===== src/rtl/mem_access_pkg.sv =====
// Shared definitions for the byte-serial load/store unit: funct3 encodings,
// FSM state type and the size/legality decode used at request acceptance.
package mem_access_pkg;

  localparam logic [2:0] F3_B  = 3'b000;
  localparam logic [2:0] F3_H  = 3'b001;
  localparam logic [2:0] F3_W  = 3'b010;
  localparam logic [2:0] F3_BU = 3'b100;
  localparam logic [2:0] F3_HU = 3'b101;

  typedef enum logic [1:0] {
    IDLE  = 2'd0,
    ISSUE = 2'd1,
    DRAIN = 2'd2,
    RESP  = 2'd3
  } mem_state_t;

  // Byte count of an access; funct3[1:0] == 11 is always illegal, so its value is unused.
  function automatic logic [2:0] access_size(input logic [2:0] funct3);
    case (funct3[1:0])
      2'b00:   return 3'd1;
      2'b01:   return 3'd2;
      default: return 3'd4;
    endcase
  endfunction

  function automatic logic is_legal(input logic write, input logic [2:0] funct3);
    if (write) begin
      return (funct3 == F3_B) || (funct3 == F3_H) || (funct3 == F3_W);
    end
    return (funct3 == F3_B) || (funct3 == F3_H) || (funct3 == F3_W) ||
           (funct3 == F3_BU) || (funct3 == F3_HU);
  endfunction

endpackage


===== src/rtl/load_extend.sv =====
// Sign/zero extension of an assembled little-endian load word according to funct3.
module load_extend
  import mem_access_pkg::*;
(
  input  logic [31:0] word,
  input  logic [2:0]  funct3,
  output logic [31:0] result
);

  always_comb begin
    result = word;
    case (funct3)
      F3_B:    result = {{24{word[7]}}, word[7:0]};
      F3_H:    result = {{16{word[15]}}, word[15:0]};
      F3_BU:   result = {24'h000000, word[7:0]};
      F3_HU:   result = {16'h0000, word[15:0]};
      default: result = word;
    endcase
  end

endmodule


===== src/rtl/byte_mem_access_unit.sv =====
// Serialises one load/store request into 1/2/4 little-endian byte accesses on an
// 8-bit memory port and returns the extended load result with a done pulse.
module byte_mem_access_unit
  import mem_access_pkg::*;
#(
  parameter int ADDR_WIDTH = 17
) (
  input  logic                  clk,
  input  logic                  rst,
  input  logic                  req_valid,
  output logic                  req_ready,
  input  logic                  mem_write,
  input  logic [2:0]            mem_src,
  input  logic [31:0]           addr,
  input  logic [31:0]           wdata,
  output logic [31:0]           rdata,
  output logic                  done,
  output logic                  err,
  output logic [ADDR_WIDTH-1:0] bmem_addr,
  output logic [7:0]            bmem_wdata,
  output logic                  bmem_we,
  output logic                  bmem_re,
  input  logic [7:0]            bmem_rdata,
  output mem_state_t            state
);

  // Handshake: a request transfers on a rising edge where req_valid && req_ready;
  // req_ready is high only in IDLE and the requester must hold its fields until then.

  mem_state_t            state_next;
  logic [ADDR_WIDTH-1:0] base_q;
  logic [31:0]           wdata_q;
  logic                  write_q;
  logic [2:0]            f3_q;
  logic [2:0]            size_q;
  logic [1:0]            idx_q;
  logic                  illegal_q;
  logic                  pend_q;
  logic [1:0]            pend_lane_q;
  logic [31:0]           word_q;
  logic [31:0]           assembled;
  logic [31:0]           ext_word;
  logic                  accept;
  logic                  req_legal;
  logic                  issuing;
  logic                  last_byte;
  logic                  unused_addr_bits;

  assign unused_addr_bits = ^addr[31:ADDR_WIDTH];

  assign accept    = req_valid && req_ready;
  assign req_legal = is_legal(mem_write, mem_src);
  assign issuing   = (state == ISSUE);
  assign last_byte = ({1'b0, idx_q} == (size_q - 3'd1));

  always_comb begin
    state_next = state;
    case (state)
      IDLE:    if (accept) state_next = req_legal ? ISSUE : RESP;
      ISSUE:   if (last_byte) state_next = write_q ? RESP : DRAIN;
      DRAIN:   state_next = RESP;
      RESP:    state_next = IDLE;
      default: state_next = IDLE;
    endcase
  end

  always_comb begin
    req_ready  = (state == IDLE);
    done       = (state == RESP);
    err        = (state == RESP) && illegal_q;
    bmem_we    = issuing && write_q;
    bmem_re    = issuing && !write_q;
    bmem_addr  = '0;
    bmem_wdata = 8'h00;
    if (issuing) begin
      bmem_addr = base_q + ADDR_WIDTH'(idx_q);
    end
    if (bmem_we) begin
      bmem_wdata = wdata_q[{idx_q, 3'b000} +: 8];
    end
  end

  // The byte read in the previous cycle is merged here so the DRAIN edge sees the full word.
  always_comb begin
    assembled = word_q;
    if (pend_q) begin
      assembled[{pend_lane_q, 3'b000} +: 8] = bmem_rdata;
    end
  end

  load_extend u_load_extend (
    .word   (assembled),
    .funct3 (f3_q),
    .result (ext_word)
  );

  always_ff @(posedge clk) begin
    if (rst) begin
      state       <= IDLE;
      base_q      <= '0;
      wdata_q     <= 32'h0;
      write_q     <= 1'b0;
      f3_q        <= 3'b000;
      size_q      <= 3'd1;
      idx_q       <= 2'd0;
      illegal_q   <= 1'b0;
      pend_q      <= 1'b0;
      pend_lane_q <= 2'd0;
      word_q      <= 32'h0;
      rdata       <= 32'h0;
    end else begin
      state       <= state_next;
      pend_q      <= issuing && !write_q;
      pend_lane_q <= idx_q;
      if (pend_q) begin
        word_q <= assembled;
      end
      if (issuing) begin
        idx_q <= idx_q + 2'd1;
      end
      if (accept) begin
        base_q    <= addr[ADDR_WIDTH-1:0];
        wdata_q   <= wdata;
        write_q   <= mem_write;
        f3_q      <= mem_src;
        size_q    <= access_size(mem_src);
        idx_q     <= 2'd0;
        illegal_q <= !req_legal;
        word_q    <= 32'h0;
        if (!req_legal) begin
          rdata <= 32'h0;
        end
      end
      if (state == DRAIN) begin
        rdata <= ext_word;
      end
    end
  end

endmodule


===== config.mk =====
export PLATFORM = asap7
export DESIGN_NAME = byte_mem_access_unit
export DESIGN_NICKNAME = d
export VERILOG_FILES = /design/src/rtl/mem_access_pkg.sv /design/src/rtl/load_extend.sv /design/src/rtl/byte_mem_access_unit.sv
export SDC_FILE = /design/constraint.sdc
export NUM_CORES = 1
export LEC_CHECK = 0
export BUFFER_PORTS_ARGS = -buffer_cell BUFx2_ASAP7_75t_R
export CORE_MARGIN = 1
export CORE_UTILIZATION = 56
export CORNER = TC
export CTS_BUF_LIST = BUFx8_ASAP7_75t_R BUFx16f_ASAP7_75t_R
export DETAILED_ROUTE_END_ITERATION = 7
export PLACE_DENSITY = 0.79
export REMOVE_ABC_BUFFERS = 1
export SETUP_SLACK_MARGIN = 5.0
export SKIP_CTS_REPAIR_TIMING = 1
export SLEW_MARGIN = 20
export SYNTH_ARGS = -nofsm -noshare
export SYNTH_HDL_FRONTEND = slang
export SYNTH_SLANG_ARGS = --single-unit

===== constraint.sdc =====
# times in ps, capacitances in fF
create_clock -name clk -period 480 [get_ports clk]
set_input_delay 72 -clock clk [delete_from_list [all_inputs] [get_ports clk]]
set_output_delay 72 -clock clk [all_outputs]
set_load 0.5 [all_outputs]

Word-level counts from Yosys, hierarchy flattened
Index checks and enable logic that the tools add are counted.

Bits in registers: 128. Input port bits: 79. Output and inout port bits: 64. Word-level logic and storage cells: 69.

Add/subtract/negate cells: 4. Eq/ne operators: 15. Shifts and indexed selects: 3. Multiplexer cells: 17. Reductions and logical operators: 18.

Operators with widths (count): $mux W32 (4); $pmux W32 S4 (1); $bwmux W32 (1); $shift A8 B7 Y32 const A (1); $shiftx A32 B6 Y8 (1); $shiftx A8 B7 Y32 (1); $add A17 B2 Y17 (1); $mux W17 (1); $eq A3 B3 Y1 const B (4); $mux W8 (1); $pmux W2 S4 (1); $neg A5 Y7 (1); $eq A3 B1 Y1 const B (2); $logic_not A3 Y1 (2); $mux W2 (3); $ne A2 B1 Y1 const B (3); $pmux W3 S2 (1); $eq A2 B1 Y1 const B (2); $eq A2 B2 Y1 const B (2); $logic_and A1 B1 Y1 (4); $logic_not A2 Y1 (2); $logic_or A1 B1 Y1 (4); $mux W1 (4); $reduce_and A2 Y1 (2); 7 further kinds (8).

Longest topological paths before layout
Gate-level depths: netlist of the first run.

Depth in word-level cells: 9. Gate-level depth with buffers: 9. Gate-level depth less buffers: 7.

By module
Synthesis of the first run repeated with hierarchy kept, for this count alone.

Cell total of the unflattened synthesis: 702. Area, all modules: 90.513 µm².

Modules (own cells, without submodules): byte_mem_access_unit (times used 1, cells an instance 659, area each 85.628 µm², sequential area each 37.033 µm²); load_extend (times used 1, cells an instance 43, area each 4.884 µm², sequential area each 0.000 µm²).

Least setup slack after synthesis of the first run
OpenSTA, ideal clock, no wires.

Path kind: register to output. Start: reg idx_q[0]. End: out bmem_addr[15]. Data arrival time: 339.5 ps. Data required time: 408.0 ps. Path slack: 68.5 ps. Stages on the path, launching flop included: 10. Path buffers: 2. Path through: DFFHQNx1 BUFx2 OR2x2 FAx1 INVx1 OR4x1 BUFx6f OR4x1 XOR2x2 AND2x4.

Word-level cells in the longest chain between the ends: 2.

RTL lines: start, declared (line byte_mem_access_unit.sv:36) `logic [1:0] idx_q;`; start signal, assigned (line byte_mem_access_unit.sv:119) `idx_q <= idx_q + 2'd1;`; $add A17 B2 Y17 (line byte_mem_access_unit.sv:76) `bmem_addr = base_q + ADDR_WIDTH'(idx_q);`; $mux W17 (line byte_mem_access_unit.sv:75) `if (issuing) begin`; end, declared (line byte_mem_access_unit.sv:19) `output logic [ADDR_WIDTH-1:0] bmem_addr,`.

Every way passes these cells.

Worst setup path in the final report of the first run
Start: reg base_q[0]. End: out bmem_addr[15].

Word-level cells in the longest chain between the ends: 2.

RTL lines: start, declared (line byte_mem_access_unit.sv:31) `logic [ADDR_WIDTH-1:0] base_q;`; start signal, assigned (line byte_mem_access_unit.sv:122) `base_q <= addr[ADDR_WIDTH-1:0];`; $add A17 B2 Y17 (line byte_mem_access_unit.sv:76); $mux W17 (line byte_mem_access_unit.sv:75).

Every way passes these cells.

==> impl_metrics.csv, run 1 <==
group,metric,value,unit
run_status,outcome,"finished, final reports clean",
routing,wl,1740,µm
yosys,ys_types,31,
yosys,synth_top_cell_by_area,"DFFHQNx1",
sta,slew_viol_final,0,
run,maxCapViolCount,0,
yosys,synth_cells,682,
yosys,synth_area,88.0,µm²
yosys,synthTopCellsByArea,"DFFHQNx1 42%, OA211x2 14%, NAND2x1 7.3%",
sta,finalHoldViolCount,0,
clock_network,cts_buffers,17,
sta,timing.fmax,2.12,GHz
clock_network,htreeDepth,4,
floorplan,die_width,14.5,µm
floorplan,start_util,56.8,%
final_layout,final_nets,867,
floorplan,ioPinCount,143,
clock_network,worstSkewPairLatency,79,ps
routing,drt-initial-drc-count,171,
placement,gp_congestion,0.548,
routing,wl_m4,209,µm
yosys,synth-seq-cells,127,
floorplan,fp.dieArea,211,µm²
worst_setup_path,reg2reg_depth,5,
placement,port_buffers,127,
yosys,synth_seq_area_share,42.1,%
worst_setup_path,worstPathArrival,399,ps
pwr,ir_drop,3.11,mV
yosys,syn_area_per_cell,0.129,µm²
routing,drtPass1Iterations,4,
global_route,grt_pass1_wl,2790,µm
yosys,synth_ff_type,"DFFHQNx1",
worst_setup_path,crit_type,"reg2out",
routing,m3WireLength,842,µm
pwr,p_per_area,9710,nW/µm²
worst_setup_path,start_kind,"flip-flop",
routing,vias_per_cell,7.22,
sta,tightest_slew,179,ps
yosys,synth_common_cells,"127 x DFFHQNx1, 103 x OA211x2, 73 x NAND2x1, 69 x INVx1, 47 x BUFx2",
final_layout,drive_above_1_share,44.9,%
yosys,synth.most_common_cell,"DFFHQNx1",
pwr,p_leak,101,nW
worst_setup_path,worstReg2RegStart,"state[1]",
worst_setup_path,rrSetupSlack,117,ps
routing,drtAntennaViolNets,0,
floorplan,row_count,46,
yosys,synth_warnings,1,
floorplan,die_h,14.5,µm
worst_setup_path,crit_path_max_fanout,5,
final_layout,syn2layout_area_growth,18.2,%
routing,drt-wirelength-per-cell,1.96,µm
sta,fin_ws,9.15,ps
final_layout,diodes,0,
worst_setup_path,cp.required,408,ps
sta,relSlewSlack,44.2,%
routing,wl_m2,627,µm
clock_network,cts.path.max_buffers,2,
routing,vias,6441,
worst_setup_path,r2r_end,"rdata[26]",
sta,min_period,471,ps
global_route,overflow,0,
clock_network,clock_sinks,127,
sta,finalSetupViolations,0,
worst_setup_path,crit_end,"bmem_addr[15]",
routing,drc_errors,0,
global_route,grt_max_degree,59,
global_route,grtUsageTotal,10.2,%
placement,dp_worst_setup_slack,67.9,ps
yosys,async_reset_ff_share,0,%
sta,final.setup_skew,8.12,ps
clock_network,clk_pin_slew,13,ps
placement,post-dp-hpwl,1200,µm
clock_network,cts_tree,"done",
yosys,synth_top_cell_area_share,42.1,%
sta,period_share,98.1,%
floorplan,core,155,µm²
worst_setup_path,critPathCaptureType,"output port",
hold_path,hold_path.class,"in2reg",
global_route,grt_pass1_vias,6142,
clock_network,cts_root_buf,"BUFx8",
worst_setup_path,cp-startpoint,"base_q[0]",
sta,rsz0062_at_grt,"yes",
final_layout,final_util,67.1,%
## cell type report
cell class	instances	area, µm²
Clock buffer	20	5.98
Clock inverter	12	0.991
Fill cell	793	50.9
Inverter	73	3.28
Multi-Input combinational cell	427	43.5
Sequential cell	127	37.0
Tap cell	92	2.68
Timing Repair Buffer	141	10.6
## how the worst min path moves through the flow
stage,start,end,slack [ps],depth (start not counted)
2_1_floorplan,word_q[16],word_q[16],62,2
4_1_cts,rst,state[0],19,2
3_3_place_gp,word_q[16],word_q[16],63,2
6_report,rst,state[0],18,2
3_5_place_dp,word_q[16],word_q[16],63,2
5_1_grt,rst,state[0],17,2
## layer usage
metal	share of wire, %	GRT usage, %	vias to the layer above
M5	3.7	3.48	0
M4	12	5.50	85
M2	36	21.1	3399
M3	48	20.1	395
M1	-	-	2562
M6	0	0	0
M7	0	0	-
## layout by cell type, fill, tap and decap left out, types with 3 or more instances in the layout
master | synthesis | routed
AND2x2 | 24 | 24
AND3x1 | 27 | 27
AO21x1 | 41 | 41
AO32x1 | 12 | 12
AOI21x1 | 4 | 4
BUFx16f | 0 | 17
BUFx2 | 47 | 125
BUFx3 | 5 | 15
BUFx8 | 0 | 3
DFFHQNx1 | 127 | 127
INVx1 | 69 | 68
INVx2 | 3 | 5
INVx3 | 1 | 8
INVx5 | 0 | 3
NAND2x1 | 73 | 73
NOR2x1 | 30 | 30
OA211x2 | 103 | 103
OA21x2 | 20 | 20
OAI21x1 | 12 | 12
OAI22x1 | 14 | 14
OR2x2 | 21 | 21
OR3x1 | 17 | 17
OR4x1 | 14 | 13
XOR2x2 | 7 | 7
## sequential cells by signal, indices dropped and copies added (netlist names)
signal / cells
pend_q: 1
idx_q: 2
base_q: 17
write_q: 1
pend_lane_q: 2
word_q: 32
rdata: 32
illegal_q: 1
state: 2
wdata_q: 32
size_q: 3
f3_q: 2
## power breakdown
part | internal [mW] | switching (mW)
combinational | 0.0950 | 0.100
clock | 0.273 | 0.155
sequential | 0.361 | 0.0242
total | 0.730 | 0.280
## cell families (layout without fill, tap and decap cells)
kind of cell	after synthesis	count (layout)	share of synthesized area, %
simple gates	211	211	21.4
buf+inv	128	246	8.56
flops	127	127	42.1
fa+ha+maj	1	1	0.232
xor+xnor	8	8	1.46
compound gates	207	207	26.3
## stage by stage
stage	area [µm²]	total power, mW	hold WS, ps	instances	TNS [ps]
5_1_grt	104	1.04	16.7	892	-3.40
6_report	104	1.01	17.9	892	0
3_5_place_dp	96.5	0.587	62.9	855	0
2_1_floorplan	83.8	0.543	61.7	627	-2.85
4_1_cts	103	1.01	18.6	887	-21.3
3_3_place_gp	96.5	0.583	63.0	855	0
## worst max-delay path: stages (launching register included)
cell	delay, ps
DFFHQNx1	55
OR2x2	29
FAx1	21
INVx1	28
OR4x2	57
OR4x1	53
XOR2x2	40
AND2x4	19
BUFx6f	14
(Power assumes the default switching activity.)
==> inputs of run 2 (changes only) <==
--- a/config.mk
+++ b/config.mk
@@ -19,3 +19,4 @@
 export SYNTH_ARGS = -nofsm -noshare
 export SYNTH_HDL_FRONTEND = slang
 export SYNTH_SLANG_ARGS = --single-unit
+export TNS_END_PERCENT = 20
==> constraint.sdc (replaced) <==
# times in ps, capacitances in fF
create_clock -name clk -period 480 [get_ports clk]
set_input_delay 72 -clock clk [delete_from_list [all_inputs] [get_ports clk]]
set_output_delay 72 -clock clk [all_outputs]
set_load 2 [all_outputs]
==> impl_metrics.csv, run 2 (synthesized netlist as in run 1, its figures left out) <==
group,metric,value,unit
pwr,p_sw_share,26.8,%
routing,drt-wirelength-per-cell,1.99,µm
worst_setup_path,reg2reg_depth,5,
routing,drt-initial-drc-count,219,
worst_setup_path,crit_path_max_fanout,5,
clock_network,cts_root_buf,"BUFx8",
run,maxCapViolCount,0,
pwr,cell_internal_pwr,0.737,mW
global_route,grtUsageTotal,10.4,%
floorplan,row_count,46,
global_route,grt_max_degree,58,
worst_setup_path,slowest_delay,55,ps
routing,vias_per_cell,7.19,
worst_setup_path,cp.required,408,ps
worst_setup_path,start_kind,"flip-flop",
final_layout,design_area,104,µm²
worst_setup_path,critPathCaptureType,"output port",
final_layout,drive_above_1_share,44.3,%
floorplan,core,155,µm²
sta,finalHoldViolCount,0,
hold_path,hold_depth,2,
routing,drtPass1Iterations,4,
sta,min_period,467,ps
floorplan,fp.dieArea,211,µm²
worst_setup_path,crit_type,"reg2out",
worst_setup_path,worstPathArrival,395,ps
final_layout,final_util,67.1,%
final_layout,final_nets,868,
global_route,grt_pass1_vias,6043,
sta,slew_viol_final,0,
placement,place_inst,855,
placement,gp_congestion,0.554,
placement,place_area,96.6,µm²
final_layout,finalNonFillerCells,893,
floorplan,ioPinCount,143,
final_layout,diodes,0,
pwr,pwr-share-comb,20.0,%
worst_setup_path,crit_slowest_cell,"OR4x2",
floorplan,die_h,14.5,µm
sta,final.setup_skew,9.73,ps
clock_network,cts_tree,"done",
routing,drc_errors,0,
pwr,p_seq_share,38.3,%
pwr,p_per_area,9690,nW/µm²
final_layout,reg_top3,"rdata x32, wdata_q x32, word_q x32",
sta,tightest_slew,196,ps
placement,post-dp-hpwl,1220,µm
global_route,grt_pass1_wl,2830,µm
clock_network,clk_pin_slew,12,ps
floorplan,die_width,14.5,µm
worst_setup_path,worstPathCellList,"OR2x2 -> FAx1 -> INVx2 -> OR4x2 -> OR4x1 -> XOR2x2 -> AND2x4 -> BUFx3",
final_layout,fillCellCount,803,
final_layout,syn2layout_area_growth,18.1,%
hold_path,hold_path.class,"in2reg",
sta,finalSetupViolations,0,
sta,timing.fmax,2.14,GHz
clock_network,cts_buffers,17,
placement,port_buffers,127,
routing,wl,1770,µm
final_layout,most-common-layout-cells,"127 x DFFHQNx1, 126 x BUFx2, 103 x OA211x2, 73 x INVx1, 73 x NAND2x1",
clock_network,clock_sinks,127,
clock_network,htreeDepth,4,
pwr,p_sw,0.270,mW
routing,vias,6418,
sta,rsz0062_at_grt,"no",
sta,period_share,97.4,%
routing,drtAntennaViolNets,0,
floorplan,start_util,56.8,%
global_route,overflow,0,
final_layout,final_common_cell,"DFFHQNx1",
run_status,outcome,"finished, final reports clean",
worst_setup_path,rrSetupSlack,120,ps
sta,relSlewSlack,38.9,%
clock_network,worstSkewPairLatency,80,ps
pwr,ir_drop,3.30,mV
pwr,pwr-share-clk,41.7,%
clock_network,cts.path.max_buffers,2,
pwr,p_leak,101,nW
[run 2: cell types whose count changed in the layout (fill, tap and decap cells not counted)]
cell / delta
INVx1: +5
INVx3: -5
INVx5: -3
BUFx8: +2
INVx2: +2
BUFx2: +1
INVx6: -1
[run 2: cell type report]
type	count	area, µm²	area share (%)
Clock buffer	22	6.33	6.09
Clock inverter	10	0.525	0.505
Inverter	73	3.30	3.17
Multi-Input combinational cell	427	43.5	41.8
Sequential cell	127	37.0	35.6
Tap cell	92	2.68	2.58
Timing Repair Buffer	142	10.6	10.2
[run 2: worst paths after layout]
kind,startpoint,to
worst min register to register,word_q[16],word_q[16]
worst max-delay path,base_q[0],bmem_addr[15]
worst min-delay path,rst,state[0]
worst max register to register,state[1],rdata[26]
[run 2: worst max-delay path: cells and delay by family (launching register included)]
family,cells,cell delay (ps)
fa+ha+maj,1,28
xor+xnor,1,40
buf+inv,2,37
flops,1,53
simple gates,4,155
[run 2: stage by stage]
step                setup TNS (ps)  hold slack (ps)  total power [mW]  worst slack (ps)
floorplan                    -4.72             61.7             0.548             -4.72
finish                           0             15.3              1.01              12.5
global route                     0             15.0              1.03              2.50
CTS                          -44.8             17.7              1.01             -21.0
detailed placement               0             63.8             0.592              63.0
global placement                 0             63.1             0.589              67.6
[run 2: per-layer routing]
layer	up-vias	routed length, µm	track usage [%]
M7	-	0	0
M6	0	0	0
M5	0	62	3.07
M4	73	232	5.67
M3	412	852	20.1
M2	3369	626	21.9
M1	2564	-	-
[run 2: power by group through the flow]
stage	Combinational (mW)	Sequential [mW]	Clock [mW]
global route	0.212	0.388	0.434
finish	0.201	0.386	0.420
detailed placement	0.198	0.394	0
global placement	0.196	0.394	0
floorplan	0.152	0.396	0
CTS	0.199	0.387	0.423
==> inputs of run 3 (changes only) <==
--- a/config.mk
+++ b/config.mk
@@ -13,7 +13,7 @@
 export DETAILED_ROUTE_END_ITERATION = 7
 export PLACE_DENSITY = 0.79
 export REMOVE_ABC_BUFFERS = 1
-export SETUP_SLACK_MARGIN = 5.0
+export SETUP_SLACK_MARGIN = 40.0
 export SKIP_CTS_REPAIR_TIMING = 1
 export SLEW_MARGIN = 20
 export SYNTH_ARGS = -nofsm -noshare
==> impl_metrics.csv, run 3 (synthesized netlist as in run 1, its figures left out) <==
group,metric,value,unit
pwr,cell_internal_pwr,0.737,mW
floorplan,fp.dieArea,211,µm²
floorplan,ioPinCount,143,
sta,finalHoldViolCount,0,
worst_setup_path,crit_type,"reg2out",
pwr,power,1.01,mW
floorplan,die_h,14.5,µm
routing,vias,6391,
sta,min_period,467,ps
floorplan,core,155,µm²
routing,drc_errors,0,
final_layout,diodes,0,
pwr,pwr-share-clk,41.7,%
run,maxCapViolCount,0,
worst_setup_path,rrSetupSlack,121,ps
worst_setup_path,start_kind,"flip-flop",
sta,final.setup_skew,9.46,ps
worst_setup_path,crit_path_max_fanout,5,
sta,rsz0062_at_grt,"yes",
clock_network,clock_sinks,127,
sta,timing.fmax,2.14,GHz
clock_network,cts.path.max_buffers,2,
global_route,grtUsageTotal,10.4,%
final_layout,syn2layout_area_growth,18.2,%
global_route,grt_pass1_wl,2830,µm
pwr,p_sw,0.270,mW
worst_setup_path,worstReg2RegStart,"state[1]",
final_layout,reg_top3,"rdata x32, wdata_q x32, word_q x32",
pwr,p_per_area,9690,nW/µm²
final_layout,final_util,67.2,%
final_layout,most-common-layout-cells,"127 x DFFHQNx1, 126 x BUFx2, 103 x OA211x2, 73 x INVx1, 73 x NAND2x1",
placement,post-dp-hpwl,1220,µm
final_layout,final_common_cell,"DFFHQNx1",
sta,period_share,97.3,%
global_route,grt_pass1_vias,6043,
routing,vias_per_cell,7.16,
final_layout,design_area,104,µm²
clock_network,cts_buffers,17,
routing,drt-wirelength-per-cell,1.98,µm
pwr,p_leak,101,nW
placement,place_area,96.6,µm²
routing,wl,1770,µm
sta,slew_viol_final,0,
clock_network,worstSkewPairLatency,80,ps
final_layout,final-seq-area,37.0,µm²
worst_setup_path,critPathCaptureType,"output port",
routing,drtPass1Iterations,4,
clock_network,clk_pin_slew,12,ps
final_layout,multiInputGateArea,43.5,µm²
clock_network,cts_tree,"done",
pwr,pwr-share-comb,20.0,%
worst_setup_path,r2r_end,"rdata[26]",
final_layout,fillCellCount,803,
worst_setup_path,cp-startpoint,"base_q[0]",
hold_path,hold_path.class,"in2reg",
placement,gp_congestion,0.554,
pwr,p_seq_share,38.3,%
clock_network,cts_root_buf,"BUFx8",
run_status,outcome,"finished, final reports clean",
pwr,p_sw_share,26.8,%
sta,relSlewSlack,39.9,%
sta,tightest_slew,192,ps
worst_setup_path,worstPathArrival,395,ps
global_route,overflow,0,
floorplan,row_count,46,
worst_setup_path,reg2reg_depth,5,
final_layout,drive_above_1_share,44.3,%
floorplan,die_width,14.5,µm
global_route,grt_max_degree,58,
worst_setup_path,cp.required,408,ps
sta,finalSetupViolations,0,
pwr,ir_drop,3.30,mV
clock_network,htreeDepth,4,
worst_setup_path,crit_end,"bmem_addr[15]",
final_layout,final_nets,868,
sta,holdWs,15.5,ps
placement,port_buffers,127,
routing,drt-initial-drc-count,214,
sta,fin_setup_tns,0,ps
routing,drtAntennaViolNets,0,
floorplan,start_util,56.8,%
[run 3: cell count changes in the layout (fill, tap and decap cells not counted)]
cell,delta
BUFx3,-1
BUFx6f,+1
[run 3: layout make-up]
type,count,share of cell area [%]
Multi-Input combinational cell,427,41.8
Clock inverter,10,0.504
Timing Repair Buffer,142,10.3
Clock buffer,22,6.08
Sequential cell,127,35.6
Inverter,73,3.17
Tap cell,92,2.58
[run 3: metrics by stage]
stage                     worst slack [ps]  std cells
final                                 13.2        893
after global routing                  3.97        893
after CTS                            -21.0        887
after detailed placement              63.0        855
after global placement                67.6        855
after floorplan                      -4.72        627
[run 3: per-layer routing]
metal | wire length [µm] | vias to the layer above | GRT usage [%] | share of wire, %
M1 | - | 2564 | - | -
M2 | 625 | 3345 | 21.9 | 35
M3 | 847 | 402 | 20.1 | 48
M4 | 235 | 80 | 5.67 | 13
M5 | 63 | 0 | 3.07 | 3.6
M6 | 0 | 0 | 0 | 0
M7 | 0 | - | 0 | 0
[run 3: worst max-delay path, stage by stage, from the launching register on]
cell and delay [ps]:
DFFHQNx1 53, OR2x2 29, FAx1 28, INVx2 20, OR4x2 55, OR4x1 54
XOR2x2 40, AND2x4 19, BUFx6f 16
[run 3: how the worst min path moves through the flow]
stage,start,to,slack [ps],cells past startpoint
2_1_floorplan,word_q[16],word_q[16],62,2
3_3_place_gp,word_q[16],word_q[16],63,2
3_5_place_dp,word_q[17],word_q[17],64,2
4_1_cts,rst,state[0],18,2
5_1_grt,rst,state[0],15,2
6_report,rst,state[0],15,2
[run 3: power groups by stage]
stage / Clock [mW] / Sequential (mW) / Combinational [mW]
floorplan: 0 / 0.396 / 0.152
global placement: 0 / 0.394 / 0.196
detailed placement: 0 / 0.394 / 0.198
CTS: 0.423 / 0.387 / 0.199
global route: 0.434 / 0.388 / 0.212
finish: 0.420 / 0.386 / 0.201
